<file path="src/rtl/walk_request.sv">
// Pedestrian walk-request front end: synchronizes and debounces a push-button,
// latches a request for the traffic controller and sequences service/lockout.
module walk_request #(
  parameter int DEBOUNCE    = 4,
  parameter int LOCKOUT     = 10,
  parameter int URGENT_WAIT = 40
) (
  input  logic       clk,
  input  logic       rst,
  input  logic       btn_raw,
  input  logic       Walk_G,
  output logic       walk_req,
  output logic       urgent,
  output logic [7:0] served_cnt,
  output logic [1:0] state
);

  localparam int DW = (DEBOUNCE > 1) ? $clog2(DEBOUNCE) : 1;
  localparam int LW = $clog2(LOCKOUT + 1);
  localparam logic [DW-1:0] DEB_LAST  = DW'(DEBOUNCE - 1);
  localparam logic [LW-1:0] LOCK_LAST = LW'(LOCKOUT - 1);
  localparam logic [7:0]    URG_TH    = 8'(URGENT_WAIT);

  typedef enum logic [1:0] {
    ST_IDLE    = 2'd0,
    ST_PENDING = 2'd1,
    ST_SERVING = 2'd2,
    ST_LOCKOUT = 2'd3
  } state_t;

  state_t          state_r, state_nxt_s;
  logic            sync1_r, btn_s;
  logic            btn_stable, btn_stable_q;
  logic [DW-1:0]   deb_cnt_r;
  logic [LW-1:0]   lock_cnt_r;
  logic [7:0]      wait_cnt_r;
  logic [7:0]      served_r;
  logic            press_s;

  // two-flop synchronizer for the asynchronous button
  always_ff @(posedge clk or posedge rst) begin
    if (rst) begin
      sync1_r <= 1'b0;
      btn_s   <= 1'b0;
    end else begin
      sync1_r <= btn_raw;
      btn_s   <= sync1_r;
    end
  end

  // debounce: btn_stable follows btn_s only after DEBOUNCE differing cycles
  always_ff @(posedge clk or posedge rst) begin
    if (rst) begin
      deb_cnt_r    <= '0;
      btn_stable   <= 1'b0;
      btn_stable_q <= 1'b0;
    end else begin
      btn_stable_q <= btn_stable;
      if (btn_s == btn_stable) begin
        deb_cnt_r <= '0;
      end else if (deb_cnt_r == DEB_LAST) begin
        deb_cnt_r  <= '0;
        btn_stable <= ~btn_stable;
      end else begin
        deb_cnt_r <= deb_cnt_r + {{(DW-1){1'b0}}, 1'b1};
      end
    end
  end

  assign press_s = btn_stable & ~btn_stable_q;

  // next-state decode; Walk_G outranks a simultaneous press
  always_comb begin
    state_nxt_s = state_r;
    case (state_r)
      ST_IDLE: begin
        if (Walk_G)       state_nxt_s = ST_SERVING;
        else if (press_s) state_nxt_s = ST_PENDING;
        else              state_nxt_s = ST_IDLE;
      end
      ST_PENDING: begin
        if (Walk_G) state_nxt_s = ST_SERVING;
        else        state_nxt_s = ST_PENDING;
      end
      ST_SERVING: begin
        if (!Walk_G) state_nxt_s = ST_LOCKOUT;
        else         state_nxt_s = ST_SERVING;
      end
      ST_LOCKOUT: begin
        if (Walk_G)                        state_nxt_s = ST_SERVING;
        else if (lock_cnt_r == LOCK_LAST)  state_nxt_s = ST_IDLE;
        else                               state_nxt_s = ST_LOCKOUT;
      end
      default: state_nxt_s = ST_IDLE;
    endcase
  end

  // state register
  always_ff @(posedge clk or posedge rst) begin
    if (rst) state_r <= ST_IDLE;
    else     state_r <= state_nxt_s;
  end

  // served, wait and lockout counters
  always_ff @(posedge clk or posedge rst) begin
    if (rst) begin
      served_r   <= 8'd0;
      wait_cnt_r <= 8'd0;
      lock_cnt_r <= '0;
    end else begin
      if (state_r == ST_PENDING && Walk_G) served_r <= served_r + 8'd1;
      else                                 served_r <= served_r;

      if (state_r != ST_PENDING && state_nxt_s == ST_PENDING) wait_cnt_r <= 8'd0;
      else if (state_r == ST_PENDING && wait_cnt_r != 8'd255) wait_cnt_r <= wait_cnt_r + 8'd1;
      else                                                    wait_cnt_r <= wait_cnt_r;

      if (state_r == ST_LOCKOUT && state_nxt_s == ST_LOCKOUT)
        lock_cnt_r <= lock_cnt_r + {{(LW-1){1'b0}}, 1'b1};
      else
        lock_cnt_r <= '0;
    end
  end

  // outputs are pure decodes of registered state
  assign state      = state_r;
  assign walk_req   = (state_r == ST_PENDING);
  assign urgent     = (state_r == ST_PENDING) && (wait_cnt_r >= URG_TH);
  assign served_cnt = served_r;

endmodule

</file>
<file path="config.mk">
export PLATFORM = ihp-sg13g2
export DESIGN_NAME = walk_request
export DESIGN_NICKNAME = d
export VERILOG_FILES = /design/src/rtl/walk_request.sv
export SDC_FILE = /design/constraint.sdc
export NUM_CORES = 1
export LEC_CHECK = 0
export BUFFER_PORTS_ARGS = -buffer_cell sg13g2_buf_4
export CAP_MARGIN = 20
export CORE_MARGIN = 20
export CORE_UTILIZATION = 56
export DETAILED_ROUTE_END_ITERATION = 8
export PLACE_DENSITY = 0.86
export REMOVE_ABC_BUFFERS = 1
export SKIP_CTS_REPAIR_TIMING = 1
export SLEW_MARGIN = 20
export SYNTH_ARGS = -nofsm -noshare
export SYNTH_HDL_FRONTEND = slang
export SYNTH_SLANG_ARGS = --single-unit
</file>
<file path="constraint.sdc">
create_clock -name clk -period 1.1 [get_ports clk]
set_input_delay 0.22 -clock clk [delete_from_list [all_inputs] [get_ports clk]]
set_output_delay 0.22 -clock clk [all_outputs]
set_load 0.005 [all_outputs]
</file>
==> results.py, run 1 <==
metrics = {
    "global_routing": {
        "grt_antenna_before_repair": 0,
        "grt_max_degree": 9,
        "grt_pass1_vias": 947,
        "grt-ovfl-total": 0,
        "grt_pass1_wl_microns": 5820,
        "grt_use_total_pct": 4.90,
    },
    "floorplan": {
        "n_tap_cell": 0,
        "io_pins": 16,
        "die_h_microns": 104,
        "dieArea_sq_um": 10800,
        "fp.dieW_microns": 104,
        "initial_core_util_pct": 59.6,
        "core_area_sq_um": 3830,
        "rows": 16,
    },
    "power": {
        "p_total_mw": 1.94,
        "power_leakage_nw": 92.3,
        "vdd.ir_drop.worst_mv": 5.61,
        "power.density_nw_per_um2": 741,
    },
    "critical_path": {
        "crit_required_ns": 1.18,
        "cp-start-kind": "register",
        "end_kind": "register",
        "crit_fanout": 5,
        "critical_path_class": "reg2reg",
        "crit_arrival_ns": 1.07,
    },
    "routing": {
        "drt_iter0_drc": 45,
        "wl_per_cell_microns": 24.6,
        "wirelength_microns": 3540,
        "drt.antenna.violating_nets": 0,
        "viasPerCell": 6.13,
        "drt-pass1-iter-count": 3,
        "num_vias": 883,
        "drc": 0,
    },
    "synth": {
        "ys_seq_elements": 28,
        "postSynthCellCount": 117,
        "ys_types": 25,
        "synth_seq_area_share_pct": 60.1,
        "avgSynthCellArea_sq_um": 19.5,
        "yosysWarnings": 1,
        "syn-cell-area_sq_um": 2280,
    },
    "clock_tree": {
        "h-tree-depth": 2,
        "clkTransAtPathRegs_ns": 0.08,
        "clockBufferDepth": 2,
        "cts_buffers": 5,
        "cts_tree": "built",
        "clk_latency_ns": 0.20,
        "ctsRootBufferMaster": "buf_2",
        "cts.sinks": 28,
    },
    "timing": {
        "layout_setup_ws_ns": 0.112,
        "rsz0062_at_grt": "false",
        "hold_viol": 0,
        "finalCritPeriodShare_pct": 89.9,
        "fin_tns_setup_ns": 0,
        "relSlewSlack_pct": 90.7,
        "skew_ns": 0.0142,
        "tightest_slew_ns": 0.233,
        "drv_fanout": 0,
        "fmax_mhz": 1010,
        "period_minus_slack_ns": 0.988,
        "finalSetupViolCount": 0,
        "slew_violations": 0,
    },
    "cells_and_area": {
        "layout_commonest_cell": "dfrbpq_1",
        "post-route-util_pct": 68.2,
        "final_nets": 150,
        "area_growth_pct": 14.5,
        "final_cell_area_sq_um": 2610,
        "diodes": 0,
        "drive_gt1_share_pct": 18.1,
        "mostFrequentLayoutCells": "28 x dfrbpq_1, 15 x buf_4, 12 x nand2_1",
    },
    "run_status": {
        "status": "completed",
    },
    "place": {
        "place_hpwl_microns": 2790,
        "place_area_sq_um": 2570,
        "place_congestion": 0.492,
        "io_buffers": 15,
        "pre_cts_slack_ns": 0.0847,
    },
    "worst_hold_path": {
        "hp-class": "in2reg",
    },
    "run": {
        "maxCapViolCount": 0,
    },
}
sequential cells by signal, summed over array words and instances, names as in the netlist:
signal / flops
served_cnt: 8
sync1_r: 1
lock_cnt_r: 4
state: 2
deb_cnt_r: 2
btn_s: 1
btn_stable: 1
btn_stable_q: 1
wait_cnt_r: 8
critical path, stage by stage, from the launching register on:
cell      delay (ns)
dfrbpq_1        0.26
nand4_1         0.15
nor3_1          0.21
nand3_1         0.14
xnor2_1         0.11
through the flow:
step	cells	hold slack (ns)
floorplan	117	0.184
global placement	139	0.185
detailed placement	139	0.188
CTS	144	0.0891
global route	144	0.0662
finish	144	0.0927
routing by layer:
layer / global-route usage (%) / vias up / routed length [microns]
Metal1: - / 477 / -
Metal2: 13.9 / 406 / 2160
Metal3: 6.66 / 0 / 1390
Metal4: 0 / 0 / 0
Metal5: 0 / - / 0
power by group:
group	total (mW)	internal, mW	switching [mW]
Clock	0.286	0.0918	0.194
Combinational	0.131	0.0703	0.0608
Sequential	1.52	1.47	0.0480
Total	1.94	1.64	0.303
synthesized netlist by cell type:
| cell type | count | area share (%) |
|---|---|---|
| nand3_1 | 4 | 1.6 |
| nand2b_2 | 1 | 0.64 |
| and4_1 | 2 | 1.3 |
| inv_1 | 6 | 1.4 |
| dfrbpq_1 | 28 | 60 |
| mux2_1 | 4 | 3.2 |
| nor4_2 | 1 | 0.95 |
| and3_1 | 1 | 0.56 |
| nand3b_1 | 1 | 0.56 |
| a22oi_1 | 1 | 0.48 |
| nand2_1 | 12 | 3.8 |
| nor3_1 | 8 | 3.2 |
| xor2_1 | 3 | 1.9 |
| o21ai_1 | 4 | 1.6 |
| nand4_1 | 4 | 1.9 |
| nor2_1 | 11 | 3.5 |
| nand2b_1 | 3 | 1.2 |
| a221oi_1 | 1 | 0.64 |
| a21oi_1 | 4 | 1.6 |
| nor2b_1 | 3 | 1.2 |
| a21o_1 | 1 | 0.56 |
| and3_2 | 1 | 0.56 |
| xnor2_1 | 10 | 6.4 |
| inv_4 | 1 | 0.48 |
| and2_1 | 2 | 0.79 |
final timing paths:
kind	from	to	slack, ns	depth (start not counted)
max in group asynchronous	rst	lock_cnt_r[3]	0.49	3
worst min register to register	sync1_r	btn_s	0.21	0
worst max register to register	served_cnt[2]	served_cnt[7]	0.11	4
worst min-delay path	btn_raw	sync1_r	0.09	1
worst max-delay path	served_cnt[2]	served_cnt[7]	0.11	4
min in group asynchronous	rst	sync1_r	0.30	2
cell type report:
cell class                      instances  area, sq um
Multi-Input combinational cell         82          867
Inverter                                7         43.5
Fill cell                             175         1220
Timing Repair Buffer                   22          287
Sequential cell                        28         1370
Clock buffer                            5         45.4
logic make-up (layout without fill, tap and decap cells):
family | count (synthesis) | after routing | share of synthesized area (%)
DFF | 28 | 28 | 60.1
muxes | 4 | 4 | 3.18
and+or+nand+nor | 54 | 54 | 21.7
xor gates and xnor gates | 13 | 13 | 8.27
AOI/OAI and AO/OA | 11 | 11 | 4.85
buffers and inverters | 7 | 34 | 1.91
No activity file was read; power rests on OpenSTA's default activity.
==> inputs of run 2 (changes only) <==
CELL_PAD_IN_SITES_DETAIL_PLACEMENT = 0   (was not set)
CELL_PAD_IN_SITES_GLOBAL_PLACEMENT = 1   (was not set)
CORE_UTILIZATION = 46   (was 56)
PLACE_DENSITY = 0.85   (was 0.86)
==> run 2 against run 1 <==
First-iteration DRC count down 58%. Sequential power is essentially flat. Cell count is 0.69% lower. Worst setup slack lost 0.022 ns. Hold slack better by 0.015 ns.
==> results.py, run 2 (same netlist as run 1, synthesis figures left out) <==
metrics = {
    "run_status": {
        "status": "completed",
    },
    "place": {
        "io_buffers": 15,
        "place_hpwl_microns": 2610,
        "place_congestion": 0.513,
    },
    "clock_tree": {
        "h-tree-depth": 2,
        "cts_tree": "built",
        "clk_latency_ns": 0.20,
        "clockBufferDepth": 2,
        "cts.sinks": 28,
        "cts_buffers": 5,
        "ctsRootBufferMaster": "buf_4",
        "clkTransAtPathRegs_ns": 0.04,
    },
    "critical_path": {
        "path_cells": "nand2b_2, a21oi_1, buf_4",
        "crit_fanout": 5,
        "cp-start-kind": "register",
        "crit_required_ns": 0.88,
        "cp_slowest_cell": "dfrbpq_1",
        "slowest_delay_ns": 0.23,
        "crit_arrival_ns": 0.79,
        "critical_path_class": "reg2out",
        "critPathTopFamily": "flip-flops",
        "worst-path-buf-inv": 1,
        "end_kind": "output port",
    },
    "global_routing": {
        "grt_pass1_vias": 938,
        "grt_max_degree": 9,
        "grt_antenna_before_repair": 0,
        "grt_use_total_pct": 4.29,
        "grt-ovfl-total": 0,
        "grt_pass1_wl_microns": 5750,
    },
    "routing": {
        "drt.antenna.violating_nets": 0,
        "viasPerCell": 6.09,
        "drt_iter0_drc": 19,
        "wl_per_cell_microns": 23.5,
        "wirelength_microns": 3360,
        "drc": 0,
        "drt-pass1-iter-count": 4,
        "num_vias": 871,
    },
    "power": {
        "clkPwrFrac_pct": 18.1,
        "vdd.ir_drop.worst_mv": 5.20,
        "power_leakage_nw": 132,
        "intPower_mw": 1.72,
        "pwr-share-comb_pct": 6.2,
        "seqPwrFrac_pct": 75.7,
        "p_sw_share_pct": 15.0,
        "power.density_nw_per_um2": 772,
        "power.switching_uw": 303,
    },
    "timing": {
        "fmax_mhz": 990,
        "tightest_slew_ns": 0.243,
        "period_minus_slack_ns": 1.01,
        "skew_ns": 0.00243,
        "finalCritPeriodShare_pct": 91.9,
        "finalSetupViolCount": 0,
        "relSlewSlack_pct": 90.3,
        "fin_tns_setup_ns": 0,
        "hold_viol": 0,
        "rsz0062_at_grt": "false",
        "whs_ns": 0.108,
        "slew_violations": 0,
        "drv_fanout": 0,
    },
    "run": {
        "maxCapViolCount": 0,
    },
    "floorplan": {
        "die_h_microns": 110,
        "rows": 17,
        "io_pins": 16,
        "dieArea_sq_um": 12200,
        "core_area_sq_um": 4500,
        "fp.dieW_microns": 110,
        "n_tap_cell": 0,
        "initial_core_util_pct": 50.7,
    },
    "cells_and_area": {
        "layout_commonest_cell": "dfrbpq_1",
        "mostFrequentLayoutCells": "28 x dfrbpq_1, 20 x buf_4, 12 x nand2_1",
        "final_nets": 149,
        "drive_gt1_share_pct": 18.9,
        "area_growth_pct": 14.9,
        "diodes": 0,
        "post-route-util_pct": 58.2,
        "num-fill-cells": 243,
    },
    "worst_hold_path": {
        "hp-class": "in2reg",
    },
}
run 2: layout make-up:
type,instances,area [sq um],share of cell area [%]
flip-flops and latches,28,1370,52.3
multi-input cells,82,867,33.1
repair buffers,21,267,10.2
clock buffers,5,72.6,2.77
inverters,7,43.5,1.66
run 2: per-layer routing:
| metal | wire [microns] | track usage, % | vias up | part of all wire (%) |
|---|---|---|---|---|
| Metal1 | - | - | 475 | - |
| Metal2 | 1870 | 11.1 | 384 | 56 |
| Metal3 | 1450 | 6.62 | 12 | 43 |
| Metal4 | 28 | 0 | 0 | 0.83 |
| Metal5 | 0 | 0 | - | 0 |
run 2: through the flow:
| stage | power [mW] | cell area, sq um | instances | setup WS [ns] |
|---|---|---|---|---|
| 6_report | 2.02 | 2620 | 143 | 0.0896 |
| 5_1_grt | 2.09 | 2620 | 143 | 0.0110 |
| 4_1_cts | 2.04 | 2620 | 143 | 0.0797 |
| 3_5_place_dp | 1.68 | 2550 | 138 | 0.125 |
| 3_3_place_gp | 1.67 | 2550 | 138 | 0.151 |
| 2_1_floorplan | 1.63 | 2280 | 117 | 0.169 |
run 2: final timing paths:
path	start	to	cells after the start	slack, ns
max	state[0]	urgent	3	0.09
min	btn_raw	sync1_r	1	0.11
max reg2reg	state[0]	served_cnt[4]	5	0.15
min reg2reg	sync1_r	btn_s	0	0.20
max in group asynchronous	rst	state[1]	3	0.52
min in group asynchronous	rst	btn_s	2	0.37
run 2: power by group through the flow:
stage | clock network (mW) | logic [mW] | registers, mW
final | 0.365 | 0.126 | 1.53
after detailed placement | 0 | 0.128 | 1.55
after CTS | 0.376 | 0.129 | 1.53
after global placement | 0 | 0.120 | 1.55
after global routing | 0.410 | 0.140 | 1.54
after floorplan | 0 | 0.0905 | 1.54
==> inputs of run 3 (changes only) <==
--- a/config.mk
+++ b/config.mk
@@ -13,2 +13,3 @@
 export CORE_UTILIZATION = 46
+export CTS_CLUSTER_DIAMETER = 200
 export DETAILED_ROUTE_END_ITERATION = 8
==> constraint.sdc (replaced) <==
create_clock -name clk -period 1.1 [get_ports clk]
set_input_delay 0.11 -clock clk [delete_from_list [all_inputs] [get_ports clk]]
set_output_delay 0.11 -clock clk [all_outputs]
set_load 0.005 [all_outputs]
==> run 3 against run 2 <==
Die area unchanged. Hold slack worse by 0.032 ns. Critical path type is now reg2reg. Core utilization up 0.28 points. Largest cell class unchanged.
==> results.py, run 3 (same netlist as run 1, synthesis figures left out) <==
metrics = {
    "power": {
        "vdd.ir_drop.worst_mv": 5.10,
        "power_leakage_nw": 131,
        "power.density_nw_per_um2": 768,
    },
    "cells_and_area": {
        "area_growth_pct": 15.4,
        "diodes": 0,
        "drive_gt1_share_pct": 17.4,
        "final_nets": 150,
        "mostFrequentLayoutCells": "28 x dfrbpq_1, 20 x buf_4, 12 x nand2_1",
        "final_cells": 144,
        "num-fill-cells": 239,
        "layout_commonest_cell": "dfrbpq_1",
    },
    "floorplan": {
        "n_tap_cell": 0,
        "dieArea_sq_um": 12200,
        "core_area_sq_um": 4500,
        "fp.dieW_microns": 110,
        "io_pins": 16,
        "rows": 17,
        "initial_core_util_pct": 50.7,
        "die_h_microns": 110,
    },
    "global_routing": {
        "grt_pass1_vias": 957,
        "grt_antenna_before_repair": 0,
        "grt_use_total_pct": 4.11,
        "grt_max_degree": 9,
        "grt_pass1_wl_microns": 5620,
        "grt-ovfl-total": 0,
    },
    "clock_tree": {
        "clk_latency_ns": 0.19,
        "cts_buffers": 5,
        "ctsRootBufferMaster": "buf_4",
        "clockBufferDepth": 2,
        "h-tree-depth": 2,
        "cts_tree": "built",
        "clkTransAtPathRegs_ns": 0.05,
        "cts.sinks": 28,
    },
    "critical_path": {
        "cp_slowest_cell": "dfrbpq_1",
        "crit_arrival_ns": 1.04,
        "slowest_delay_ns": 0.23,
        "crit_fanout": 6,
        "critical_path_class": "reg2reg",
        "crit_required_ns": 1.17,
        "cp-start-kind": "register",
        "path_cells": "nand2b_2, inv_4, and3_2, nand4_1, xnor2_1",
        "end_kind": "register",
    },
    "routing": {
        "viasPerCell": 6.12,
        "drt.antenna.violating_nets": 0,
        "drc": 0,
        "drt-pass1-iter-count": 4,
        "wirelength_microns": 3240,
        "drt_iter0_drc": 24,
        "num_vias": 881,
        "wl_per_cell_microns": 22.5,
    },
    "run": {
        "maxCapViolCount": 0,
    },
    "place": {
        "place_hpwl_microns": 2510,
        "place_congestion": 0.514,
        "pre_cts_slack_ns": 0.146,
        "dp_cells": 138,
        "io_buffers": 15,
    },
    "timing": {
        "skew_ns": 0.00404,
        "finalSetupViolCount": 0,
        "relSlewSlack_pct": 90.4,
        "fmax_mhz": 1040,
        "fin_tns_setup_ns": 0,
        "layout_setup_ws_ns": 0.135,
        "rsz0062_at_grt": "false",
        "period_minus_slack_ns": 0.965,
        "slew_violations": 0,
        "tightest_slew_ns": 0.240,
        "finalCritPeriodShare_pct": 87.7,
        "drv_fanout": 0,
        "hold_viol": 0,
    },
    "run_status": {
        "status": "completed",
    },
    "worst_hold_path": {
        "hp-class": "in2reg",
    },
}
-- run 3: changes by cell type in the layout (fill, tap and decap cells not counted) --
cell           delta
buf_1             +2
buf_2             -2
dlygate4sd3_1     +1
-- run 3: critical path, delay by kind of cell (launching register included) --
family	cells	cell delay [ns]
buf+inv	1	0.06
flops	1	0.23
xor+xnor	1	0.12
simple gates	3	0.43
-- run 3: final timing paths --
| path | to | startpoint | cells past startpoint | slack (ns) |
|---|---|---|---|---|
| max | served_cnt[4] | state[0] | 5 | 0.14 |
| max in group asynchronous | btn_stable_q | rst | 3 | 0.57 |
| max reg2reg | served_cnt[4] | state[0] | 5 | 0.14 |
| min reg2reg | btn_s | sync1_r | 0 | 0.21 |
| min in group asynchronous | state[0] | rst | 2 | 0.23 |
| min | state[0] | Walk_G | 2 | 0.08 |
-- run 3: where the power goes --
group,switching (mW),total (mW),internal (mW)
Combinational,0.0598,0.129,0.0690
Clock,0.195,0.364,0.168
Sequential,0.0466,1.53,1.48
Total,0.302,2.02,1.72
-- run 3: routing by layer --
metal | routed length, microns | track usage [%]
Metal4 | 36 | 0
Metal3 | 1470 | 6.80
Metal5 | 0 | 0
Metal2 | 1730 | 10.1
-- run 3: per-stage QoR --
stage,power [mW],hold WS (ns),area [sq um],utilization [%]
finish,2.02,0.0755,2630,58.5
global route,2.09,0.0677,2630,58.5
CTS,2.04,-0.00340,2620,58.1
floorplan,1.63,0.142,2280,-
detailed placement,1.68,0.193,2550,56.5
global placement,1.67,0.190,2550,56.5
-- run 3: cell type report --
type / count / area [sq um] / area share (%)
clock buffers: 5 / 72.6 / 2.75
inverters: 7 / 43.5 / 1.65
multi-input cells: 82 / 867 / 32.9
flip-flops and latches: 28 / 1370 / 52.1
repair buffers: 22 / 279 / 10.6
